## src/rtl/uart_frame_tx.sv

```systemverilog
// uart_frame_tx: serializes one multi-byte sample word as back-to-back 8N1 characters on one line.
// Build option: define UART_FRAME_CHECKSUM_EN to append an XOR-of-payload checksum character.
module uart_frame_tx #(
  parameter int         CLK_FREQ    = 25000000,
  parameter int         BAUD        = 9600,
  parameter int         NUM_BYTES   = 2,
  parameter int         HEADER_EN   = 1,
  parameter logic [7:0] HEADER_BYTE = 8'hAA,
  parameter int         STOP_BITS   = 1
) (
  input  logic                   clk,
  input  logic                   rst_n,
  input  logic                   frame_valid,
  input  logic [NUM_BYTES*8-1:0] frame_data,
  output logic                   frame_ready,
  output logic                   uart_tx,
  output logic                   busy,
  output logic                   frame_done
);
  localparam int DIV = CLK_FREQ / BAUD;
  localparam int BW  = (DIV > 1) ? $clog2(DIV) : 1;
  localparam int DW  = NUM_BYTES * 8;
  localparam int IW  = $clog2(NUM_BYTES + 2);
`ifdef UART_FRAME_CHECKSUM_EN
  localparam int CSUM_EN = 1;
`else
  localparam int CSUM_EN = 0;
`endif
  localparam int NCHAR = NUM_BYTES + HEADER_EN + CSUM_EN;

  localparam logic [IW-1:0] LAST_IDX  = IW'(NCHAR - 1);
  localparam logic [BW-1:0] BAUD_LAST = BW'(DIV - 1);
  localparam logic [BW-1:0] BAUD_PRE  = BW'(DIV - 2);
  localparam logic [2:0]    LAST_STOP = 3'(STOP_BITS - 1);

  localparam logic [1:0] S_IDLE  = 2'd0;
  localparam logic [1:0] S_START = 2'd1;
  localparam logic [1:0] S_DATA  = 2'd2;
  localparam logic [1:0] S_STOP  = 2'd3;

  logic [1:0]    state_q, state_d;
  logic [BW-1:0] baud_q, baud_d;
  logic [2:0]    bit_cnt_q, bit_cnt_d;
  logic [IW-1:0] byte_idx_q, byte_idx_d;
  logic [7:0]    shift_q, shift_d;
  logic [DW-1:0] buf_q, buf_d;
  logic          tx_q, tx_d;
  logic          ready_q, ready_d;
  logic          done_q, done_d;
  logic          baud_end;
  logic [7:0]    char_next;

`ifdef UART_FRAME_CHECKSUM_EN
  logic [7:0] csum_q, csum_d;
  logic [7:0] frame_xor;

  always_comb begin
    frame_xor = 8'h00;
    for (int i = 0; i < NUM_BYTES; i++) begin
      frame_xor = frame_xor ^ frame_data[i*8 +: 8];
    end
  end

  // The checksum occupies the final slot, after the payload buffer has drained.
  assign char_next = (byte_idx_q + IW'(1) == LAST_IDX) ? csum_q : buf_q[DW-1 -: 8];
`else
  assign char_next = buf_q[DW-1 -: 8];
`endif

  assign baud_end = (baud_q == BAUD_LAST);

  always_comb begin
    state_d    = state_q;
    baud_d     = baud_q;
    bit_cnt_d  = bit_cnt_q;
    byte_idx_d = byte_idx_q;
    shift_d    = shift_q;
    buf_d      = buf_q;
`ifdef UART_FRAME_CHECKSUM_EN
    csum_d     = csum_q;
`endif
    case (state_q)
      S_IDLE: begin
        baud_d     = '0;
        bit_cnt_d  = '0;
        byte_idx_d = '0;
        if (frame_valid && ready_q) begin
          state_d = S_START;
          if (HEADER_EN != 0) begin
            shift_d = HEADER_BYTE;
            buf_d   = frame_data;
          end else begin
            shift_d = frame_data[DW-1 -: 8];
            buf_d   = frame_data << 8;
          end
`ifdef UART_FRAME_CHECKSUM_EN
          csum_d = frame_xor;
`endif
        end
      end
      S_START: begin
        if (baud_end) begin
          baud_d    = '0;
          bit_cnt_d = '0;
          state_d   = S_DATA;
        end else begin
          baud_d = baud_q + BW'(1);
        end
      end
      S_DATA: begin
        if (baud_end) begin
          baud_d = '0;
          if (bit_cnt_q == 3'd7) begin
            bit_cnt_d = '0;
            state_d   = S_STOP;
          end else begin
            bit_cnt_d = bit_cnt_q + 3'd1;
          end
        end else begin
          baud_d = baud_q + BW'(1);
        end
      end
      S_STOP: begin
        if (baud_end) begin
          baud_d = '0;
          if (bit_cnt_q != LAST_STOP) begin
            bit_cnt_d = bit_cnt_q + 3'd1;
          end else if (byte_idx_q != LAST_IDX) begin
            bit_cnt_d  = '0;
            byte_idx_d = byte_idx_q + IW'(1);
            shift_d    = char_next;
            buf_d      = buf_q << 8;
            state_d    = S_START;
          end else begin
            bit_cnt_d = '0;
            state_d   = S_IDLE;
          end
        end else begin
          baud_d = baud_q + BW'(1);
        end
      end
      default: state_d = S_IDLE;
    endcase
  end

  // The line is registered from the current state, so it trails the FSM by one cycle.
  always_comb begin
    tx_d = 1'b1;
    case (state_q)
      S_START: tx_d = 1'b0;
      S_DATA:  tx_d = shift_q[bit_cnt_q];
      default: tx_d = 1'b1;
    endcase
  end

  assign ready_d = (state_d == S_IDLE);
  assign done_d  = (state_q == S_STOP) && (bit_cnt_q == LAST_STOP) &&
                   (byte_idx_q == LAST_IDX) && (baud_q == BAUD_PRE);

  always_ff @(posedge clk or negedge rst_n) begin
    if (!rst_n) begin
      state_q    <= S_IDLE;
      baud_q     <= '0;
      bit_cnt_q  <= '0;
      byte_idx_q <= '0;
      shift_q    <= '0;
      buf_q      <= '0;
      tx_q       <= 1'b1;
      ready_q    <= 1'b1;
      done_q     <= 1'b0;
`ifdef UART_FRAME_CHECKSUM_EN
      csum_q     <= '0;
`endif
    end else begin
      state_q    <= state_d;
      baud_q     <= baud_d;
      bit_cnt_q  <= bit_cnt_d;
      byte_idx_q <= byte_idx_d;
      shift_q    <= shift_d;
      buf_q      <= buf_d;
      tx_q       <= tx_d;
      ready_q    <= ready_d;
      done_q     <= done_d;
`ifdef UART_FRAME_CHECKSUM_EN
      csum_q     <= csum_d;
`endif
    end
  end

  assign frame_ready = ready_q;
  assign uart_tx     = tx_q;
  assign busy        = (state_q != S_IDLE);
  assign frame_done  = done_q;

endmodule

```

## config.mk

```make
export PLATFORM = ihp-sg13g2
export DESIGN_NAME = uart_frame_tx
export DESIGN_NICKNAME = d
export VERILOG_FILES = /design/src/rtl/uart_frame_tx.sv
export SDC_FILE = /design/constraint.sdc
export NUM_CORES = 1
export LEC_CHECK = 0
export ABC_AREA = 1
export BUFFER_PORTS_ARGS = -buffer_cell sg13g2_buf_2
export CORE_MARGIN = 24
export CORE_UTILIZATION = 55
export CTS_CLUSTER_SIZE = 4
export DETAILED_ROUTE_END_ITERATION = 6
export PLACE_DENSITY = 0.78
export SLEW_MARGIN = 20
export SYNTH_ARGS = -nofsm -noshare
export SYNTH_HDL_FRONTEND = slang
export SYNTH_SLANG_ARGS = --single-unit
```

## constraint.sdc

```tcl
create_clock -name clk -period 2.5 [get_ports clk]
set_clock_uncertainty 0.05 [all_clocks]
set_input_delay 0.25 -clock clk [delete_from_list [all_inputs] [get_ports clk]]
set_output_delay 0.25 -clock clk [all_outputs]
set_load 0.03 [all_outputs]
```

==> results of run 1 <==
==> final cells by class <==
cell class	count	area, um2
clock inverters	2	10.9
clock buffers	9	131
fillers	353	2380
repair buffers	38	316
flip-flops and latches	46	2250
multi-input cells	167	1440
inverters	39	212
==> cells in the final DEF, fill, tap and decap left out <==
master / instances
nor2_2: 1
buf_1: 16
nand2_2: 3
a21oi_1: 6
and2_1: 1
nor4_2: 1
nand4_1: 5
nor2_1: 30
buf_4: 9
o21ai_1: 45
nor3_2: 2
nand2b_1: 11
nor3_1: 11
inv_1: 41
and4_1: 1
buf_2: 22
a22oi_1: 1
nand3_1: 7
dfrbpq_1: 46
nor2b_1: 2
nand2_1: 40
==> stage by stage <==
| step | cell area [um2] | worst slack, ps |
|---|---|---|
| 2_1_floorplan | 3980 | 1380 |
| 3_3_place_gp | 4220 | 1070 |
| 3_5_place_dp | 4220 | 1010 |
| 4_1_cts | 4360 | 998 |
| 5_1_grt | 4360 | 859 |
| 6_report | 4360 | 1000 |
==> registers in the layout (all words and copies together) (netlist names) <==
signal / cells
bit_cnt_q: 3
frame_ready: 1
state_q: 2
uart_tx: 1
shift_q: 8
frame_done: 1
byte_idx_q: 2
buf_q: 16
baud_q: 12
==> worst max path at each step <==
stage,slack [ps],to,startpoint,cells after the start
6_report,1000,buf_q[10],state_q[1],9
5_1_grt,860,buf_q[4],state_q[1],10
4_1_cts,1000,buf_q[10],state_q[1],9
3_5_place_dp,1010,buf_q[2],state_q[1],10
3_3_place_gp,1070,buf_q[11],frame_valid,9
2_1_floorplan,1380,baud_q[11],baud_q[0],7
==> synthesized netlist by cell type (all sizes together) <==
cell type  number  area share
nand2b         11       0.025
nor4            1      0.0055
a21oi           6       0.014
nor2           31       0.058
a22oi           1      0.0027
nor3           13       0.033
nand2          43       0.081
inv            39       0.053
and4            1      0.0037
and2            1      0.0023
dfrbpq         46        0.57
buf             7       0.018
nand4           5       0.014
nand3           7       0.016
o21ai          45        0.10
nor2b           2      0.0046
==> power groups by stage <==
| stage | Combinational, mW | Sequential, mW | Clock (mW) |
|---|---|---|---|
| 3_5_place_dp | 0.0260 | 0.991 | 0 |
| 4_1_cts | 0.0261 | 0.978 | 0.297 |
| 2_1_floorplan | 0.00542 | 0.992 | 0 |
| 5_1_grt | 0.0288 | 0.977 | 0.325 |
| 3_3_place_gp | 0.0257 | 0.991 | 0 |
| 6_report | 0.0257 | 0.979 | 0.288 |
==> worst reg2reg max path: stages, from the launching register on <==
cell and delay, ps:
dfrbpq_1 240, nor2_2 100, nand3_1 300, inv_1 100, nor2_1 70, inv_1 40
nand2_2 70, buf_1 140, buf_1 160, o21ai_1 100
==> per-layer routing <==
layer	up-vias	part of all wire
Metal4	0	0.016
Metal2	705	0.51
Metal5	-	0
Metal1	951	-
Metal3	20	0.48
==> cell families after synthesis <==
logic type	synth area share
and+or+nand+nor	0.243
AOI/OAI and AO/OA	0.119
DFF	0.567
buffers and inverters	0.0712
==> reports/metrics.cfg, run 1 <==
[outcome]
status = completed

[placed_design]
port_buffers = 22
dpl.hpwl_um = 4660
gp_congestion = 0.492
place_inst = 290

[sta]
period_share = 0.599
rsz0062_at_grt = false
setup_viol = 0
hold-worst-slack_ps = 149
final_max_slew_viol_count = 0
slew_headroom = 0.864
tightest_slew_ps = 342
drv_fanout = 0
min_period_ps = 1500
setup_tns_ps = 0
hold_viol = 0
fmax_mhz = 668

[power_and_ir_drop]
pwr-share-clk = 0.223
p_total_mw = 1.29
p_int_mw = 1.12
ir_drop_v = 0.00386
p_leak_nw = 168
power.density_nw_per_um2 = 296
combPwrFrac = 0.020
power.switching_mw = 0.167
p_sw_frac = 0.129
p_seq_frac = 0.757

[setup_path]
r2r_start = state_q[1]
critPathLaunchType = flip-flop
cp_num_buf_inv = 4
crit_arrival_ps = 1550
crit_required_ps = 2550
timing.rr.end = buf_q[10]
crit_family = simple AND/OR/NAND/NOR gates
reg2reg_slack_ps = 1000
crit_fanout = 8
worstPathCellList = nor2_2, nand3_1, inv_1, nor2_1, inv_1, nand2_2, buf_1, buf_1, o21ai_1
worst_setup_path_end_kind = flip-flop
slowest_stage = nand3_1
critPathKind = reg2reg
r2r_cells = 9
slowest_delay_ps = 300

[cts]
clkSinkCount = 46
cts_resized = 0
cts-root-buf = buf_4
cts_tree = done
clk_pin_slew_ps = 50
h-tree-depth = 3
clk_latency_ps = 220
cts_hold_buffers = 0
cts_buffers = 9
cts_setup_buffers = 0
clock_path_buffers = 2

[logic_synthesis]
yosysSeqAreaShare = 0.567
synth_area_per_cell_um2 = 15.3
yosysWarnings = 1
synth.distinct_cells = 21
ys_ff_latch = 46
synth_fp_nets = 278
synth_area_um2 = 3980
syn_inst = 259

[die]
core_um2 = 6740
dieArea_um2 = 17700
die_h_um = 133
ios = 23
tap_cells = 0
floorplan.initialDensity = 0.589
die_x_um = 133
rows = 21

[routing]
ant_nets = 0
drc = 0
routedWlPerCell_um = 19.7
drtPass1Iterations = 4
vias = 1676
wl_metal3_um = 2830
drtIter0Drc = 106
wl_metal4_um = 95
wl_metal2_um = 3000
vias_per_cell = 5.57
drt-total-wl_um = 5920

[final_layout]
nets = 320
utilization = 0.647
layout.cells.non_filler = 301
drive_above_1_share = 0.126
diodes = 0
area_delta_synth_final_pct = 9.72

[global_routing]
grt_antenna_before_repair = 0
grt_overflow = 0
gr-usage-all-layers = 0.0480
use_metal2 = 0.112
metal3_usage = 0.0831
gr-max-usage-layer = Metal2
use_metal4 = 0
grt_pass1_wl_um = 9570
grt_max_degree = 9
grt_pass1_vias = 1713

[hold_path]
holdPathEnd = buf_q[2]
hold_path_class = in2reg
holdCritStartpoint = frame_data[2]
holdPathStages = 3

[flow_run]
cap_violations = 0

Power figures use the tool's default switching activity.
==> run 2: changes to the inputs <==
- ABC_AREA: 1 -> 0
- PLACE_DENSITY: 0.78 -> 0.77
- clock period: 2.5 -> 1.55 ns (I/O delays scaled with it)
==> run 2 against run 1 <==
Critical path depth decreased by 2. Sequential power grew 53%. Via count rose by 2.1%. Global-route usage up 0.33 points. Sequential share of layout area fell by 2.0 points. Clock-buffer cell count unchanged. Non-clock buffer count up 8. Routed wire length increased by 8.5%. Synthesized cell count decreased by 6.6%. Worst hold slack got worse by 120 ps. Maximum frequency up 7.6%. Total power increased by 55%. Largest power group unchanged.
==> reports/metrics.cfg, run 2 <==
[sta]
hold_viol = 0
final_max_slew_viol_count = 0
drv_fanout = 0
tightest_slew_ps = 224
setup_tns_ps = 0
slew_headroom = 0.911
period_share = 0.898
rsz0062_at_grt = false
min_period_ps = 1390
fmax_mhz = 718
setup_viol = 0

[setup_path]
crit_fanout = 8
critPathLaunchType = flip-flop
crit_required_ps = 1610
cp_num_buf_inv = 2
slowest_stage = nor4_2
critPathKind = reg2reg
worstPathCellList = nand2b_1, nor4_2, nand3_1, buf_1, buf_1, o21ai_1, nand3_1
crit_arrival_ps = 1450
slowest_delay_ps = 210
crit_family = simple AND/OR/NAND/NOR gates
worst_setup_path_end_kind = flip-flop

[logic_synthesis]
synth_area_leaders = dfrbpq_1, o21ai_1, nand2_1
yosys.area.top_type = dfrbpq_1
yosysMostFrequentCell = dfrbpq_1
synth.distinct_cells = 32
yosysWarnings = 1
synth_top_area_frac = 0.541
syn_inst = 242
synth_area_per_cell_um2 = 17.2
ys_ff_latch = 46
synth-main-ff-cell = dfrbpq_1
netlist_top_cells_count = dfrbpq_1, inv_1, nand2_1, o21ai_1, nor2_1
synth_fp_nets = 261
yosysSeqAreaShare = 0.541
synth_area_um2 = 4160

[die]
core_um2 = 7220
rows = 22
ios = 23
floorplan.initialDensity = 0.576
tap_cells = 0
dieArea_um2 = 18200
die_h_um = 135
die_x_um = 135

[power_and_ir_drop]
power.switching_mw = 0.271
ir_drop_v = 0.00902
pwr-share-clk = 0.234
power.density_nw_per_um2 = 442
p_sw_frac = 0.135
p_leak_nw = 188
p_seq_frac = 0.749
p_int_mw = 1.74
combPwrFrac = 0.017

[outcome]
status = completed

[cts]
cts_setup_buffers = 0
cts_hold_buffers = 0
clkSinkCount = 46
h-tree-depth = 3
clock_path_buffers = 2
cts_buffers = 9
clk_latency_ps = 230
clk_pin_slew_ps = 40
cts_tree = done
cts_resized = 0
cts-root-buf = buf_4

[routing]
wl_metal4_um = 182
wl_metal2_um = 3620
wl_metal3_um = 2620
ant_nets = 0
drtPass1Iterations = 4
drtIter0Drc = 188
drt-total-wl_um = 6430
routedWlPerCell_um = 22.4
drc = 0
vias = 1712
vias_per_cell = 5.97

[final_layout]
final_common_cell = dfrbpq_1
diodes = 0
area_delta_synth_final_pct = 9.06
top_regs = buf_q x16, baud_q x12, shift_q x8
largest-register = buf_q
final_cell_mix = dfrbpq_1, inv_1, nand2_1
largest_reg_flops = 16
drive_above_1_share = 0.139
nets = 306
design_area_um2 = 4540

[global_routing]
grt_overflow = 0
grt_pass1_wl_um = 10500
grt_max_degree = 9
gr-usage-all-layers = 0.0513
grt_pass1_vias = 1788
grt_antenna_before_repair = 0

[placed_design]
gp_congestion = 0.450
dpl.hpwl_um = 5020
port_buffers = 22
place_area_um2 = 4390

[hold_path]
hold_path_class = in2reg

[flow_run]
cap_violations = 0

## run 2: cell types whose count changed after synthesis, moves of 4 or more
cell,before,now
o21ai_1,45,24
xor2_1,0,8
and2_1,1,5
a21oi_1,6,1
nand2_1,40,28
inv_1,39,29
buf_1,2,6
mux2_1,0,6
nand3_1,7,11
a21o_1,0,6
a22oi_1,1,7
nor2_1,30,18
nand2b_1,11,3
## run 2: cell families (layout without fill, tap and decap cells)
family | after synthesis | after routing | synth area share
AOI/OAI and AO/OA | 40 | 40 | 0.0980
xor gates and xnor gates | 11 | 11 | 0.0383
buffers and inverters | 41 | 86 | 0.0736
DFF | 46 | 46 | 0.541
muxes | 9 | 9 | 0.0449
and+or+nand+nor | 95 | 95 | 0.204
## run 2: path summary, 6_finish.rpt
check	from	to	slack [ps]	depth (start not counted)
max	baud_q[2]	byte_idx_q[0]	160	7
min	frame_data[0]	buf_q[0]	30	3
max reg2reg	baud_q[2]	byte_idx_q[0]	160	7
min reg2reg	buf_q[11]	shift_q[3]	250	2
max in group asynchronous	rst_n	baud_q[11]	900	3
min in group asynchronous	rst_n	buf_q[3]	100	1
## run 2: worst min-delay path: cells and delay by family
kind	cells	cell delay (ps)
buffers and inverters	1	60
AND/OR/NAND/NOR	1	30
AO/OA/AOI/OAI	1	30
## run 2: power by group through the flow
stage          registers, mW  logic (mW)  clock network, mW
2_1_floorplan           1.52    0.000536                  0
3_3_place_gp            1.52      0.0337                  0
3_5_place_dp            1.52      0.0339                  0
4_1_cts                 1.50      0.0341              0.481
5_1_grt                 1.50      0.0368              0.525
6_report                1.50      0.0338              0.470
## run 2: metal layers
| metal | up-vias | track usage | share of wire |
|---|---|---|---|
| Metal1 | 936 | - | - |
| Metal5 | - | 0 | 0 |
| Metal2 | 739 | 0.135 | 0.56 |
| Metal3 | 37 | 0.0770 | 0.41 |
| Metal4 | 0 | 0 | 0.028 |
## run 2: area by class of cell
class | count | area [um2]
flip-flops and latches | 46 | 2250
multi-input cells | 155 | 1610
inverters | 29 | 158
clock buffers | 9 | 131
repair buffers | 46 | 377
fillers | 376 | 2680
clock inverters | 2 | 10.9
## run 2: stage by stage
step           std cells  worst slack, ps  hold slack (ps)  utilization  power, mW
2_1_floorplan        242              298              201            -       1.52
3_3_place_gp         276              187              237        0.608       1.56
3_5_place_dp         276              122              240        0.608       1.56
4_1_cts              287              113             20.7        0.628       2.02
5_1_grt              287             12.5             14.7        0.629       2.06
6_report             287              158             33.2        0.629       2.01
==> run 3: changes to the inputs <==
- CORE_ASPECT_RATIO: default -> 2
- CORE_UTILIZATION: 55 -> 30
- GPL_ROUTABILITY_DRIVEN: default -> 0
- PLACE_DENSITY: 0.77 -> default
==> run 3 against run 2 <==
Setup slack better by 47 ps. Final area increased by 2.3%. Core utilization down 28 points. Non-clock buffer count grew 1. Register-to-register slack gained 50 ps. Sequential share of layout area fell by 1.1 points. Global-route usage is 1.4 points lower. Clock-buffer cell count unchanged. Sequential cell count did not move. Worst hold slack better by 58 ps. Clock power up 53%. Combinational power about the same.
==> reports/metrics.cfg, run 3 (synthesized netlist as in run 2, its figures left out) <==
[cts]
clkSinkCount = 46
clock_path_buffers = 2
cts_tree = done
cts_buffers = 9
cts-root-buf = buf_8
clk_latency_ps = 170
clk_pin_slew_ps = 30
cts_setup_buffers = 0
h-tree-depth = 3

[die]
dieArea_um2 = 28200
die_h_um = 215
core_um2 = 13500
ios = 23
die_x_um = 131
rows = 43
tap_cells = 0
floorplan.initialDensity = 0.309

[final_layout]
diodes = 0
utilization = 0.344
layout.cells.non_filler = 288
largest-register = buf_q
area_delta_synth_final_pct = 11.5
top_regs = buf_q x16, baud_q x12, shift_q x8
drive_above_1_share = 0.139
seqCellArea_um2 = 2250
fillers = 881
final_common_cell = dfrbpq_1
nets = 307
largest_reg_flops = 16
multi_input_area_um2 = 1610
design_area_um2 = 4640
final_cell_mix = dfrbpq_1, inv_1, nand2_1

[sta]
fin_ws_ps = 205
rsz0062_at_grt = false
min_period_ps = 1350
hold_viol = 0
setup_viol = 0
final_max_slew_viol_count = 0
slew_headroom = 0.910
hold-worst-slack_ps = 91.4
tightest_slew_ps = 224
drv_fanout = 0
setup_tns_ps = 0
fmax_mhz = 743
period_share = 0.868

[global_routing]
gr-usage-all-layers = 0.0372
grt_pass1_vias = 1773
grt_overflow = 0
use_metal4 = 0.00199
grt_max_degree = 9
gr-max-usage-layer = Metal2
grt_pass1_wl_um = 11500
metal3_usage = 0.0449
grt_antenna_before_repair = 0
use_metal2 = 0.111

[power_and_ir_drop]
pwr-share-clk = 0.318
power.density_nw_per_um2 = 487
p_seq_frac = 0.667
power.switching_mw = 0.307
p_sw_frac = 0.136
ir_drop_v = 0.00329
combPwrFrac = 0.015
p_leak_nw = 572
p_total_mw = 2.26
p_int_mw = 1.95

[setup_path]
timing.rr.end = shift_q[3]
crit_required_ps = 1540
reg2reg_slack_ps = 200
critPathKind = reg2reg
critPathLaunchType = flip-flop
crit_fanout = 7
worst_setup_path_end_kind = flip-flop
crit_arrival_ps = 1340
r2r_cells = 7
r2r_start = baud_q[2]

[routing]
ant_nets = 0
routedWlPerCell_um = 25.0
vias = 1777
drc = 0
drt-total-wl_um = 7190
drtIter0Drc = 84
drtPass1Iterations = 4
vias_per_cell = 6.17

[placed_design]
port_buffers = 22
place_inst = 277
pre_cts_slack_ps = 155
dpl.hpwl_um = 5810
place_area_um2 = 4410

[hold_path]
holdPathEnd = buf_q[2]
holdCritStartpoint = frame_data[2]
hold_path_class = in2reg
holdPathStages = 3

[flow_run]
cap_violations = 0

[outcome]
status = completed

## run 3: how the worst max path moves through the flow
stage | depth (start not counted) | to | start | slack [ps]
global route | 6 | bit_cnt_q[0] | baud_q[2] | 60
floorplan | 6 | buf_q[10] | bit_cnt_q[2] | 300
detailed placement | 6 | bit_cnt_q[0] | baud_q[1] | 160
global placement | 6 | bit_cnt_q[0] | baud_q[1] | 180
CTS | 6 | bit_cnt_q[0] | baud_q[1] | 130
finish | 7 | shift_q[3] | baud_q[2] | 200
## run 3: power by group through the flow
stage | Combinational [mW] | Clock, mW | Sequential [mW]
final | 0.0340 | 0.719 | 1.51
after CTS | 0.0347 | 0.741 | 1.51
after global routing | 0.0370 | 0.782 | 1.51
after global placement | 0.0339 | 0 | 1.52
after detailed placement | 0.0345 | 0 | 1.52
after floorplan | 0.000536 | 0 | 1.52
## run 3: routing by layer
| metal | wire length [um] | up-vias |
|---|---|---|
| Metal2 | 4220 | 787 |
| Metal1 | - | 944 |
| Metal3 | 2540 | 46 |
| Metal4 | 424 | 0 |
| Metal5 | 0 | - |
## run 3: layout make-up
| type | instances | area share |
|---|---|---|
| multi-input cells | 155 | 0.347 |
| clock buffers | 9 | 0.0457 |
| clock inverters | 2 | 0.00234 |
| inverters | 29 | 0.0340 |
| repair buffers | 47 | 0.0859 |
| flip-flops and latches | 46 | 0.485 |
## run 3: what timing repair did
item                                    in CTS  in global routing
hold buffers                                 0                  0
endpoints found under the setup margin       0                  3
gates resized for setup                      0                  1
## run 3: worst max-delay path, stage by stage, from the launching register on
cell	delay, ps
dfrbpq_1	200
nand2b_1	100
nor4_2	220
nand3_1	190
nor2_2	160
buf_8	130
buf_1	90
a22oi_1	60
